## src/rtl/ctrl_pkg.sv

```systemverilog
// Shared encodings for the multi-cycle control unit: opcodes, ALU codes,
// datapath mux selects, FSM states and opcode classes.
package ctrl_pkg;

    localparam logic [3:0] OP_ADD  = 4'h0;
    localparam logic [3:0] OP_SUB  = 4'h1;
    localparam logic [3:0] OP_AND  = 4'h2;
    localparam logic [3:0] OP_OR   = 4'h3;
    localparam logic [3:0] OP_XOR  = 4'h4;
    localparam logic [3:0] OP_SLT  = 4'h5;
    localparam logic [3:0] OP_ADDI = 4'h6;
    localparam logic [3:0] OP_LW   = 4'h7;
    localparam logic [3:0] OP_SW   = 4'h8;
    localparam logic [3:0] OP_BEQ  = 4'h9;
    localparam logic [3:0] OP_BNE  = 4'hA;
    localparam logic [3:0] OP_J    = 4'hB;
    localparam logic [3:0] OP_CMP  = 4'hC;
    localparam logic [3:0] OP_HALT = 4'hF;

    localparam logic [2:0] ALU_ADD = 3'd0;
    localparam logic [2:0] ALU_SUB = 3'd1;
    localparam logic [2:0] ALU_AND = 3'd2;
    localparam logic [2:0] ALU_OR  = 3'd3;
    localparam logic [2:0] ALU_XOR = 3'd4;
    localparam logic [2:0] ALU_SLT = 3'd5;

    localparam logic [1:0] PCSRC_ALU    = 2'd0;
    localparam logic [1:0] PCSRC_ALUOUT = 2'd1;
    localparam logic [1:0] PCSRC_JUMP   = 2'd2;

    localparam logic [1:0] SRCB_REG = 2'd0;
    localparam logic [1:0] SRCB_ONE = 2'd1;
    localparam logic [1:0] SRCB_IMM = 2'd2;

    typedef enum logic [2:0] {
        ST_INIT,
        ST_FETCH,
        ST_DECODE,
        ST_EXEC,
        ST_MEM,
        ST_WB,
        ST_HALT
    } state_e;

    typedef enum logic [3:0] {
        CL_RTYPE,
        CL_ADDI,
        CL_LOAD,
        CL_STORE,
        CL_BRANCH,
        CL_JUMP,
        CL_CMP,
        CL_HALT,
        CL_ILLEGAL
    } opclass_e;

endpackage

```

## src/rtl/ctrl_opclass.sv

```systemverilog
// Opcode classifier: maps the IR opcode to an instruction class and the
// ALU operation used in the EXEC state (zero-extended to ALUCW).
module ctrl_opclass
    import ctrl_pkg::*;
#(
    parameter int OPW   = 4,
    parameter int ALUCW = 3
) (
    input  logic [OPW-1:0]   op,
    output opclass_e         op_class,
    output logic [ALUCW-1:0] aluc
);

    logic       hi_bits;
    logic [3:0] lo;
    logic [2:0] code;

    // Classify the opcode; any set bit above bit 3 makes it illegal.
    always_comb begin
        hi_bits  = |(op >> 4);
        lo       = op[3:0];
        op_class = CL_ILLEGAL;
        code     = ALU_ADD;
        if (!hi_bits) begin
            case (lo)
                OP_ADD, OP_SUB, OP_AND, OP_OR, OP_XOR, OP_SLT: begin
                    op_class = CL_RTYPE;
                    code     = lo[2:0];
                end
                OP_ADDI: op_class = CL_ADDI;
                OP_LW:   op_class = CL_LOAD;
                OP_SW:   op_class = CL_STORE;
                OP_BEQ, OP_BNE: begin
                    op_class = CL_BRANCH;
                    code     = ALU_SUB;
                end
                OP_J:    op_class = CL_JUMP;
                OP_CMP: begin
                    op_class = CL_CMP;
                    code     = ALU_SUB;
                end
                OP_HALT: op_class = CL_HALT;
                default: op_class = CL_ILLEGAL;
            endcase
        end
        aluc = ALUCW'(code);
    end

endmodule

```

## src/rtl/multicycle_ctrlunit.sv

```systemverilog
// Multi-cycle control unit: sequences FETCH/DECODE/EXEC/MEM/WB with a
// req/ready memory handshake and counts retired instructions.
module multicycle_ctrlunit
    import ctrl_pkg::*;
#(
    parameter int OPW   = 4,
    parameter int ALUCW = 3,
    parameter int CNTW  = 16
) (
    input  logic             CLK,
    input  logic             RST_N,
    input  logic [OPW-1:0]   OP,
    input  logic             ZERO,
    input  logic             MEM_RDY,
    output logic             MEM_REQ,
    output logic             WRITEMEM,
    output logic             IORD,
    output logic             IRWRITE,
    output logic             PCWRITE,
    output logic [1:0]       PCSRC,
    output logic             ALUSRCA,
    output logic [1:0]       ALUSRCB,
    output logic [ALUCW-1:0] ALUC,
    output logic             WRITEREG,
    output logic             MEMTOREG,
    output logic             REGDES,
    output logic             WRFLAG,
    output logic             HALTED,
    output logic             ILLEGAL,
    output logic [CNTW-1:0]  RETIRED
);

    state_e           state_q, state_d;
    logic [CNTW-1:0]  retired_q, retired_d;
    logic             retire;
    opclass_e         op_class;
    logic [ALUCW-1:0] exec_aluc;
    logic             taken;

    ctrl_opclass #(
        .OPW   (OPW),
        .ALUCW (ALUCW)
    ) u_opclass (
        .op       (OP),
        .op_class (op_class),
        .aluc     (exec_aluc)
    );

    // State and retire counter registers.
    always_ff @(posedge CLK or negedge RST_N) begin
        if (!RST_N) begin
            state_q   <= ST_INIT;
            retired_q <= '0;
        end else begin
            state_q   <= state_d;
            retired_q <= retired_d;
        end
    end

    // Next-state and combinational datapath strobes.
    always_comb begin
        state_d  = state_q;
        retire   = 1'b0;
        MEM_REQ  = 1'b0;
        WRITEMEM = 1'b0;
        IORD     = 1'b0;
        IRWRITE  = 1'b0;
        PCWRITE  = 1'b0;
        PCSRC    = PCSRC_ALU;
        ALUSRCA  = 1'b0;
        ALUSRCB  = SRCB_REG;
        ALUC     = '0;
        WRITEREG = 1'b0;
        MEMTOREG = 1'b0;
        REGDES   = 1'b0;
        WRFLAG   = 1'b0;
        HALTED   = 1'b0;
        ILLEGAL  = 1'b0;
        taken    = ZERO;
        if (OP[3:0] == OP_BNE) taken = ~ZERO;

        case (state_q)
            ST_INIT: state_d = ST_FETCH;
            ST_FETCH: begin
                MEM_REQ = 1'b1;
                if (MEM_RDY) begin
                    IRWRITE = 1'b1;
                    PCWRITE = 1'b1;
                    ALUSRCB = SRCB_ONE;
                    state_d = ST_DECODE;
                end
            end
            ST_DECODE: begin
                ALUSRCB = SRCB_IMM;
                case (op_class)
                    CL_HALT: state_d = ST_HALT;
                    CL_JUMP: begin
                        PCWRITE = 1'b1;
                        PCSRC   = PCSRC_JUMP;
                        retire  = 1'b1;
                        state_d = ST_FETCH;
                    end
                    CL_ILLEGAL: begin
                        ILLEGAL = 1'b1;
                        retire  = 1'b1;
                        state_d = ST_FETCH;
                    end
                    default: state_d = ST_EXEC;
                endcase
            end
            ST_EXEC: begin
                ALUSRCA = 1'b1;
                ALUC    = exec_aluc;
                case (op_class)
                    CL_RTYPE: state_d = ST_WB;
                    CL_ADDI: begin
                        ALUSRCB = SRCB_IMM;
                        state_d = ST_WB;
                    end
                    CL_LOAD, CL_STORE: begin
                        ALUSRCB = SRCB_IMM;
                        state_d = ST_MEM;
                    end
                    CL_BRANCH: begin
                        if (taken) begin
                            PCWRITE = 1'b1;
                            PCSRC   = PCSRC_ALUOUT;
                        end
                        retire  = 1'b1;
                        state_d = ST_FETCH;
                    end
                    CL_CMP: begin
                        WRFLAG  = 1'b1;
                        retire  = 1'b1;
                        state_d = ST_FETCH;
                    end
                    default: state_d = ST_FETCH;
                endcase
            end
            ST_MEM: begin
                MEM_REQ  = 1'b1;
                IORD     = 1'b1;
                WRITEMEM = (op_class == CL_STORE);
                if (MEM_RDY) begin
                    if (op_class == CL_STORE) begin
                        retire  = 1'b1;
                        state_d = ST_FETCH;
                    end else begin
                        state_d = ST_WB;
                    end
                end
            end
            ST_WB: begin
                WRITEREG = 1'b1;
                REGDES   = (op_class == CL_RTYPE);
                MEMTOREG = (op_class == CL_LOAD);
                retire   = 1'b1;
                state_d  = ST_FETCH;
            end
            ST_HALT: HALTED = 1'b1;
            default: state_d = ST_INIT;
        endcase

        retired_d = retired_q + CNTW'(retire);
    end

    assign RETIRED = retired_q;

endmodule

```

## config.mk

```make
export PLATFORM = ihp-sg13g2
export DESIGN_NAME = multicycle_ctrlunit
export DESIGN_NICKNAME = d
export VERILOG_FILES = /design/src/rtl/ctrl_pkg.sv /design/src/rtl/ctrl_opclass.sv /design/src/rtl/multicycle_ctrlunit.sv
export SDC_FILE = /design/constraint.sdc
export NUM_CORES = 1
export LEC_CHECK = 0
export BUFFER_PORTS_ARGS = -buffer_cell sg13g2_buf_4
export CAP_MARGIN = 20
export CORE_MARGIN = 35
export CORE_UTILIZATION = 54
export DETAILED_ROUTE_END_ITERATION = 10
export GPL_TIMING_DRIVEN = 0
export PLACE_DENSITY_LB_ADDON = 0.1
export SETUP_SLACK_MARGIN = 0.3
export SLEW_MARGIN = 10
export SYNTH_ARGS = -nofsm -noshare
export SYNTH_HDL_FRONTEND = slang
export SYNTH_HIERARCHICAL = 1
export SYNTH_SLANG_ARGS = --single-unit
```

## constraint.sdc

```tcl
create_clock -name CLK -period 1.7 [get_ports CLK]
set_input_delay 0.085 -clock CLK [delete_from_list [all_inputs] [get_ports CLK]]
set_output_delay 0.085 -clock CLK [all_outputs]
set_load 0.01 [all_outputs]
```

==> results of run 1 <==
sequential cells by signal, summed over array words and instances (netlist names):
signal / count
state_q: 3
RETIRED: 16
layout by cell type, fill, tap and decap left out, types with 5 or more instances in the layout:
cell	count
sg13g2_buf_4	44
sg13g2_buf_1	28
sg13g2_dfrbpq_1	19
sg13g2_xor2_1	16
sg13g2_a21oi_1	15
sg13g2_nor2_1	12
sg13g2_buf_2	12
sg13g2_nand2_1	11
sg13g2_inv_1	10
sg13g2_o21ai_1	9
sg13g2_nor3_1	7
sg13g2_nand4_1	7
sg13g2_nand3_1	7
sg13g2_buf_8	6
sg13g2_and2_1	6
sg13g2_nand2b_1	5
per-stage QoR:
| step | util, % | hold WS [ps] | setup slack, ps | total power [W] | std cells |
|---|---|---|---|---|---|
| final | 83.3 | 136 | 283 | 0.00177 | 257 |
| after global routing | 83.3 | 146 | 245 | 0.00187 | 257 |
| after CTS | 78.1 | 121 | 287 | 0.00173 | 248 |
| after detailed placement | 74.3 | 279 | -116 | 0.00157 | 230 |
| after global placement | 72.0 | 269 | 152 | 0.00152 | 216 |
| after floorplan | - | 182 | 465 | 0.00121 | 174 |
final timing paths:
| check | to | slack, ps |
|---|---|---|
| worst max-delay path | PCWRITE | 280 |
| min in group asynchronous | RETIRED[8] | 210 |
| worst min register to register | RETIRED[15] | 290 |
| worst min-delay path | state_q[0] | 140 |
| worst max register to register | RETIRED[8] | 370 |
| max in group asynchronous | RETIRED[12] | 1180 |
what timing repair did:
item / CTS / global route
endpoints found under the setup margin: 21 / 20
gates resized for setup: 9 / 20
pin swaps: 2 / 12
setup buffers: 12 / 9
per-layer routing:
layer   part of all wire [%]  GRT usage (%)
Metal2                    53           11.4
Metal3                    41           6.53
Metal4                   6.1         0.0454
Metal5                     0              0
cells by family (layout without fill, tap and decap cells):
| kind of cell | count (synthesis) | in the layout | synth area share (%) |
|---|---|---|---|
| simple gates | 85 | 85 | 32.2 |
| compound gates | 29 | 29 | 10.7 |
| buf+inv | 21 | 104 | 9.26 |
| xor+xnor | 19 | 19 | 10.7 |
| mux | 1 | 1 | 0.707 |
| flops | 19 | 19 | 36.3 |
power by group through the flow:
stage / combinational, W / clock, W / sequential (W)
after global placement: 0.000681 / 0 / 0.000837
after detailed placement: 0.000723 / 0 / 0.000843
after CTS: 0.000742 / 0.000158 / 0.000833
after floorplan: 0.000369 / 0 / 0.000839
final: 0.000787 / 0.000150 / 0.000834
after global routing: 0.000855 / 0.000171 / 0.000843
final cells by class:
type	count	area share, %
Buffer	11	4.84
Clock buffer	5	1.23
Clock inverter	1	0.148
Inverter	10	1.63
Multi-Input combinational cell	134	39.5
Sequential cell	19	25.3
Timing Repair Buffer	77	27.4
worst register-to-register path, stage by stage (launching register included):
cell	delay (ps)
sg13g2_dfrbpq_1	200
sg13g2_buf_8	70
sg13g2_buf_2	110
sg13g2_nand2b_2	70
sg13g2_buf_2	120
sg13g2_nor3_2	120
sg13g2_o21ai_1	90
sg13g2_buf_2	90
sg13g2_buf_2	110
sg13g2_a21oi_1	100
sg13g2_xor2_1	120
==> reports/qor.txt, run 1 <==
outcome -> completed
number of design rule violations left after detail routing -> 0
sequential cell area fraction in the yosys report -> 36.3%
leakage component of the power -> 81.0 nW
vias in the first global route -> 1411
number of tap instances -> 0
kind of cell with the highest combined delay on the critical path -> simple AND/OR/NAND/NOR gates
mapped cell area -> 2570 µm²
count of routing violations after the opening detailed-route iteration -> 116
Clk pin slew, worst setup/hold paths -> 50 ps
Max Buffers Root-to-Sink -> 2
final critical path time including I/O delays and setup -> 1420 ps
area overhead of the layout relative to synthesis -> 43.2%
crit end category -> output pin
skew final -> 7.75 ps
total placed instance area -> 3280 µm²
routed wl Metal4 -> 425 µm
switching power -> 0.000546 W
number of buffer and inverter instances along the worst setup path -> 5
maximum number of pins on one net before global-route repair -> 9
post-synth cell types -> 34
cell type of the slowest stage on the worst timing path -> sg13g2_nor4_1
synthesized netlist cell count -> 174
routability cong. -> 0.519
most frequent cell after synthesis -> sg13g2_dfrbpq_1
Avg WL per Cell -> 27.2 µm
sw frac -> 30.8%
maximum fanout along the worst path -> 8
setup-violating endpoint count in the final report -> 0
fraction of final layout cells with drive strength greater than 1 -> 31.5%
max-cap violations -> 0
Crit Reg-Reg Startpoint -> state_q[1]
Placeable Area -> 4410 µm²
ratio of final minimum period to clock period -> 83.3%
maximum vdd ir drop -> 5.31 mV
Post-Synthesis Mean Instance Area -> 14.7 µm²
Metal2 wire length -> 3.73 mm
most numerous cell types in the synthesized netlist -> 19 x sg13g2_dfrbpq_1, 17 x sg13g2_a21oi_1, 16 x sg13g2_xor2_1
total CTS buffers -> 5
Synth Net Count -> 182
cells taking the most area after synthesis -> sg13g2_dfrbpq_1 36%, sg13g2_xor2_1 9.1%, sg13g2_a21oi_1 6.0%, sg13g2_nor2_1 3.4%, sg13g2_nor3_1 3.2%
full die area -> 19300 µm²
filler instances -> 164
total of buffers placed on input and output ports -> 42
TritonCTS clock tree -> done
CP startpoint -> OP[3]
Non-Filler Cell Area, Final -> 3670 µm²
number of sinks driven by the clock tree -> 19
cell depth of the worst flop-to-flop path -> 10
synthesis-stage register bit count -> 19
number of placement rows -> 17
Clk network pwr share -> 8.5%
share of Yosys cell area claimed by the top area cell type -> 36.3%
worst hold start -> MEM_RDY
data required time at the worst endpoint -> 1620 ps
clock insertion delay at the later pin of the skew report -> 190 ps
Synth Warn # -> 4
largest area contributor in the synthesized netlist -> sg13g2_dfrbpq_1
H-tree lvl count -> 2
initial antenna violation count -> 0
ys flop type -> sg13g2_dfrbpq_1
Int Pwr -> 0.00123 W
Comb power frac -> 44.4%
nets@finish -> 266
clock root buffer -> sg13g2_buf_2
number of inserted diodes -> 0
total routed wirelength -> 7.00 mm
die span in x -> 139 µm
sequential cell area in the final layout -> 931 µm²
cell count of the worst hold path -> 3
Via-to-Cell Ratio -> 6.03
first-pass GRT wire length -> 9.55 mm
critical path depth in cells -> 10
RSZ-0062 raised after global routing -> true
final-report hold violation count -> 0
WL Metal3 -> 2.84 mm
effective utilization at floorplan -> 58.2%
overall routing resource usage -> 4.38%
Cell Pwr Density -> 482 nW/µm²
hold-fix buffers at CTS -> 0
Worst Tran Pin Value -> 239 ps
global route total overflow -> 0
Setup Total Neg Slack -> 0 ps
I/O pin cnt -> 43
worst min-delay path category -> primary input to flop
dpl hpwl -> 5.06 mm
type of the worst setup path -> primary input to output pin
crit-path cells -> buf_4, buf_2, inv_1, nor4_1, or3_2, nand3b_1, buf_1, nor4_2, or3_1, buf_8
number of pins exceeding their max-slew limit in the final report -> 0
number of vias after detailed routing -> 1550
number of max-fanout violations in the final report -> 0
critical path's largest stage delay -> 200 ps
share of power burned in registers -> 47.1%
data arrival time of the critical path -> 1330 ps
element type at the critical path start -> primary input
tightest slew margin relative to the limit -> 90.5%
floorplan die height -> 139 µm
number of iterations in the first detailed-routing pass -> 4
highest attainable clock frequency -> 0.706 GHz
Detail Route Antenna Nets -> 0
footprint of the multi-input gates -> 1450 µm²
(Power assumes the default switching activity.)
==> run 2: changes to the inputs <==
- clock period: 1.7 -> 1.33 ns (I/O delays scaled with it)
==> reports/qor.txt, run 2 <==
die span in x -> 139 µm
number of setup buffers added after CTS -> 54
Synth Net Count -> 182
total CTS buffers -> 5
most numerous cell types in the synthesized netlist -> 19 x sg13g2_dfrbpq_1, 17 x sg13g2_a21oi_1, 16 x sg13g2_xor2_1
total placed instance area -> 3380 µm²
parity-gate share of the synthesized area counting xor and xnor cells -> 10.7%
dpl hpwl -> 5.26 mm
post-placement cell count -> 230
multiplexer share of the synthesized area -> 0.707%
floorplan die height -> 139 µm
ys flop type -> sg13g2_dfrbpq_1
clock root buffer -> sg13g2_buf_2
sequential cell area fraction in the yosys report -> 36.3%
post-synth cell types -> 34
synthesis-stage register bit count -> 19
cells taking the most area after synthesis -> sg13g2_dfrbpq_1 36%, sg13g2_xor2_1 9.1%, sg13g2_a21oi_1 6.0%, sg13g2_nor2_1 3.4%, sg13g2_nor3_1 3.2%
Synth Warn # -> 4
Post-Synthesis Mean Instance Area -> 14.7 µm²
effective utilization at floorplan -> 58.2%
tool error message -> [ERROR DPL-0038] Utilization greater than 100%, impossible to legalize
post-synthesis compound-gate area fraction -> 10.7%
largest family of logic cells by synthesized area -> simple AND/OR/NAND/NOR gates
routability cong. -> 0.505
number of sinks driven by the clock tree -> 19
hold-fix buffers at CTS -> 0
largest area contributor in the synthesized netlist -> sg13g2_dfrbpq_1
share of Yosys cell area claimed by the top area cell type -> 36.3%
H-tree lvl count -> 2
total of buffers placed on input and output ports -> 42
mapped cell area -> 2570 µm²
most frequent cell after synthesis -> sg13g2_dfrbpq_1
I/O pin cnt -> 43
outcome -> aborted with a tool error
Resized Gates After CTS -> 92
stage at which the run stopped -> clock tree synthesis
synthesized netlist cell count -> 174
basic-gate share of the synthesized area counting and, or, nand and nor cells -> 32.2%
Max Buffers Root-to-Sink -> 2
number of placement rows -> 17
-- run 2: stage by stage --
stage | worst slack [ps] | hold WS (ps)
after detailed placement | -421 | 272
after global placement | -148 | 269
after floorplan | 149 | 164
-- run 2: kinds of logic after synthesis --
group                     count (synthesis)
xor gates and xnor gates                 19
buffers and inverters                    21
and+or+nand+nor                          85
muxes                                     1
AOI/OAI and AO/OA                        29
DFF                                      19
==> run 3: changes to the inputs <==
- CORE_AREA: not set -> 35 35 126 129
- CORE_MARGIN: 35 -> not set
- CORE_UTILIZATION: 54 -> not set
- DIE_AREA: not set -> 0 0 161 164
- PLACE_DENSITY_LB_ADDON: 0.1 -> 0.15
- SETUP_SLACK_MARGIN: 0.3 -> not set
==> reports/qor.txt, run 3 (synthesis results as in run 1) <==
Clk pin slew, worst setup/hold paths -> 40 ps
filler instances -> 543
post-placement cell count -> 230
WL Metal3 -> 3.15 mm
data required time at the worst endpoint -> 1260 ps
ratio of final minimum period to clock period -> 97.2%
highest attainable clock frequency -> 0.774 GHz
tightest slew margin relative to the limit -> 89.6%
number of placement rows -> 24
I/O pin cnt -> 43
number of max-fanout violations in the final report -> 0
leakage component of the power -> 299 nW
initial antenna violation count -> 0
type of the worst setup path -> primary input to output pin
number of inserted diodes -> 0
maximum fanout along the worst path -> 8
total CTS buffers -> 5
number of flip-flops in the largest register -> 16
GR Metal4 Demand/Resource -> 0%
number of design rule violations left after detail routing -> 0
Via-to-Cell Ratio -> 5.77
Worst Tran Pin Value -> 261 ps
overall routing resource usage -> 3.29%
Metal2 track demand over resource in global routing -> 7.46%
crit end category -> output pin
Metal3 demand-to-capacity share in global routing -> 5.88%
TritonCTS clock tree -> done
most common cell after layout, fill and taps aside -> sg13g2_buf_4
maximum vdd ir drop -> 4.97 mV
outcome -> completed
number of pins exceeding their max-slew limit in the final report -> 0
final critical path time including I/O delays and setup -> 1290 ps
Detail Route Antenna Nets -> 0
effective utilization at floorplan -> 31.2%
number of iterations in the first detailed-routing pass -> 4
routability cong. -> 0.496
Avg WL per Cell -> 26.3 µm
clock insertion delay at the later pin of the skew report -> 190 ps
footprint of the multi-input gates -> 1510 µm²
routed wl Metal4 -> 124 µm
count of routing violations after the opening detailed-route iteration -> 80
global route total overflow -> 0
max-cap violations -> 0
first-pass GRT wire length -> 9.91 mm
number of tap instances -> 0
setup-violating endpoint count in the final report -> 0
total routed wirelength -> 6.79 mm
maximum number of pins on one net before global-route repair -> 9
nets@finish -> 267
vias in the first global route -> 1551
final-report hold violation count -> 0
smallest setup slack after layout -> 37.8 ps
floorplan die height -> 164 µm
Placeable Area -> 8230 µm²
GRT busiest layer -> Metal2
data arrival time of the critical path -> 1230 ps
Cell Pwr Density -> 627 nW/µm²
number of sinks driven by the clock tree -> 19
dpl hpwl -> 5.16 mm
fraction of final layout cells with drive strength greater than 1 -> 35.3%
worst min-delay path category -> primary input to flop
Setup Total Neg Slack -> 0 ps
post-route insts no fill -> 258
Max Buffers Root-to-Sink -> 2
H-tree lvl count -> 2
die span in x -> 161 µm
hold-fix buffers at CTS -> 0
clock root buffer -> sg13g2_buf_4
area overhead of the layout relative to synthesis -> 46.2%
Setup Slack @ Placement -> -465 ps
sequential cell area in the final layout -> 931 µm²
overall power of the completed layout -> 0.00235 W
full die area -> 26400 µm²
Metal2 wire length -> 3.52 mm
number of vias after detailed routing -> 1489
post-layout util -> 45.6%
most frequent cells in the layout -> 53 x sg13g2_buf_4, 31 x sg13g2_buf_1, 19 x sg13g2_dfrbpq_1
element type at the critical path start -> primary input
total of buffers placed on input and output ports -> 42
skew final -> 2.88 ps
run 3: path summary, 6_finish.rpt:
| check | to | slack, ps | cells past startpoint | startpoint |
|---|---|---|---|---|
| max in group asynchronous | RETIRED[15] | 830 | 3 | RST_N |
| hold / removal | state_q[0] | 130 | 3 | MEM_RDY |
| setup / recovery | ILLEGAL | 40 | 10 | OP[0] |
| hold reg to reg | RETIRED[15] | 280 | 1 | RETIRED[15] |
| min in group asynchronous | RETIRED[8] | 190 | 2 | RST_N |
| setup reg to reg | RETIRED[11] | 70 | 10 | state_q[1] |
run 3: power by group:
part	switching [W]	internal, W	total (W)
sequential	0.000108	0.000968	0.00108
clock	0.000124	0.000140	0.000264
combinational	0.000487	0.000526	0.00101
run 3: final cells by class:
class,instances,area share [%]
Clock buffer,5,1.94
Sequential cell,19,24.8
Buffer,9,2.90
Clock inverter,1,0.145
Inverter,10,1.60
Timing Repair Buffer,80,28.4
Multi-Input combinational cell,134,40.3
run 3: through the flow:
step	area, µm²	hold WS [ps]
after floorplan	2570	164
after global placement	3180	273
after detailed placement	3280	279
after CTS	3510	116
after global routing	3750	138
final	3750	128
run 3: worst max-delay path: stages:
cell	delay (ps)
sg13g2_buf_4	60
sg13g2_buf_8	70
sg13g2_buf_8	80
sg13g2_and3_1	70
sg13g2_or3_2	220
sg13g2_buf_1	90
sg13g2_buf_1	70
sg13g2_or2_1	150
sg13g2_nor4_1	190
sg13g2_buf_4	160
run 3: per-layer routing:
metal   vias to the layer above  share of wire (%)
Metal1                      784                  -
Metal2                      676                 52
Metal3                       29                 46
Metal4                        0                1.8
Metal5                        -                  0
run 3: what timing repair did:
action	4_1_cts	5_1_grt
pin swaps	5	14
gates resized for setup	15	31
setup buffers	13	13
endpoints found under the setup margin	21	20
==> run 4: changes to the inputs <==
- RECOVER_POWER: not set -> 100
==> reports/qor.txt, run 4 (synthesis results as in run 1) <==
setup-violating endpoint count in the final report -> 0
Comb power frac -> 41.2%
overall power of the completed layout -> 0.00226 W
ratio of final minimum period to clock period -> 96.9%
element type at the critical path start -> primary input
die span in x -> 161 µm
area overhead of the layout relative to synthesis -> 41.1%
cell count of the worst hold path -> 3
Detail Route Antenna Nets -> 0
clock root buffer -> sg13g2_buf_4
vias in the first global route -> 1551
most common cell after layout, fill and taps aside -> sg13g2_buf_1
H-tree lvl count -> 2
worst min-delay path category -> primary input to flop
maximum fanout along the worst path -> 8
capture endpoint of the worst hold path -> state_q[0]
final-report hold violation count -> 0
share of power burned in registers -> 47.1%
number of tap instances -> 0
WL Metal3 -> 3.15 mm
sw frac -> 31.3%
Max Buffers Root-to-Sink -> 2
routed wl Metal4 -> 156 µm
number of design rule violations left after detail routing -> 0
Clk network pwr share -> 11.7%
number of flip-flops in the largest register -> 16
total CTS buffers -> 5
highest attainable clock frequency -> 0.776 GHz
data required time at the worst endpoint -> 1260 ps
number of iterations in the first detailed-routing pass -> 4
maximum vdd ir drop -> 5.28 mV
Metal2 wire length -> 3.48 mm
type of the worst setup path -> primary input to output pin
outcome -> completed
count of routing violations after the opening detailed-route iteration -> 88
Clk pin slew, worst setup/hold paths -> 40 ps
post-placement cell count -> 230
TritonCTS clock tree -> done
capturing point of the worst reg2reg path -> RETIRED[11]
cell depth of the worst flop-to-flop path -> 10
data arrival time of the critical path -> 1220 ps
number of sinks driven by the clock tree -> 19
hold-fix buffers at CTS -> 0
overall routing resource usage -> 3.29%
total of buffers placed on input and output ports -> 42
first-pass GRT wire length -> 9.91 mm
most frequent cells in the layout -> 49 x sg13g2_buf_1, 31 x sg13g2_buf_4, 19 x sg13g2_dfrbpq_1
setup slack of the most critical reg-to-reg path -> 70 ps
Int Pwr -> 0.00156 W
tightest slew margin relative to the limit -> 89.6%
fraction of final layout cells with drive strength greater than 1 -> 26.7%
routability cong. -> 0.496
post-layout util -> 44.0%
number of vias after detailed routing -> 1497
floorplan die height -> 164 µm
Placeable Area -> 8230 µm²
clock insertion delay at the later pin of the skew report -> 190 ps
worst hold start -> MEM_RDY
number of inserted diodes -> 0
crit end category -> output pin
Crit Reg-Reg Startpoint -> state_q[1]
initial antenna violation count -> 0
global route total overflow -> 0
effective utilization at floorplan -> 31.2%
nets@finish -> 267
full die area -> 26400 µm²
number of max-fanout violations in the final report -> 0
skew final -> 3.32 ps
leakage component of the power -> 303 nW
Worst Tran Pin Value -> 260 ps
Via-to-Cell Ratio -> 5.80
post-route insts no fill -> 258
Avg WL per Cell -> 26.3 µm
total routed wirelength -> 6.79 mm
switching power -> 0.000708 W
max-cap violations -> 0
number of placement rows -> 24
dpl hpwl -> 5.16 mm
final critical path time including I/O delays and setup -> 1290 ps
Cell Pwr Density -> 625 nW/µm²
I/O pin cnt -> 43
number of pins exceeding their max-slew limit in the final report -> 0
maximum number of pins on one net before global-route repair -> 9
run 4: cell types whose count changed in the layout (fill, tap and decap cells not counted), sizes merged:
cell and change:
dlygate4sd2 +3, buf -4, dlygate4sd1 +1
run 4: area by class of cell:
type	count	area [µm²]
Buffer	9	109
Fill cell	547	4610
Clock buffer	5	72.6
Timing Repair Buffer	80	933
Clock inverter	1	5.44
Sequential cell	19	931
Multi-Input combinational cell	134	1510
Inverter	10	59.9
run 4: per-stage QoR:
stage          TNS, ps  cell area, µm²  hold WS (ps)  setup WS [ps]
4_1_cts              0            3510           116          0.601
6_report             0            3620           131           41.9
3_3_place_gp     -2520            3180           273           -231
5_1_grt          -50.7            3620           138          -10.4
3_5_place_dp     -7970            3280           279           -465
2_1_floorplan        0            2570           164            113
run 4: power by group through the flow:
stage	clock, W	combinational [W]	sequential, W
5_1_grt	0.000296	0.00103	0.00109
6_report	0.000264	0.000932	0.00107
4_1_cts	0.000275	0.000963	0.00108
3_5_place_dp	0	0.000929	0.00108
2_1_floorplan	0	0.000472	0.00107
3_3_place_gp	0	0.000890	0.00109
run 4: worst max-delay path by stage:
stage	startpoint	end	cells after the start
finish	OP[0]	ILLEGAL	10
global route	state_q[1]	RETIRED[11]	10
CTS	OP[0]	RETIRED[7]	10
detailed placement	OP[1]	RETIRED[6]	12
global placement	OP[1]	RETIRED[7]	10
floorplan	OP[1]	RETIRED[10]	9
run 4: worst max-delay path, stage by stage:
cell and delay [ps]:
sg13g2_buf_4 60, sg13g2_buf_8 70, sg13g2_buf_8 80, sg13g2_and3_1 70, sg13g2_or3_2 220, sg13g2_buf_1 90
sg13g2_buf_1 70, sg13g2_or2_1 150, sg13g2_nor4_1 190, sg13g2_buf_4 160
run 4: routing by layer:
| layer | track usage, % | up-vias | part of all wire, % |
|---|---|---|---|
| Metal1 | - | 784 | - |
| Metal2 | 7.46 | 681 | 51 |
| Metal3 | 5.88 | 32 | 46 |
| Metal4 | 0 | 0 | 2.3 |
| Metal5 | 0 | - | 0 |
run 4: timing repair:
action                                  in CTS  in global routing
endpoints found under the setup margin      21                 20
resized for setup                           15                 31
setup buffers                               13                 13
pin swaps                                    5                 14
hold endpoints to repair                     0                  0
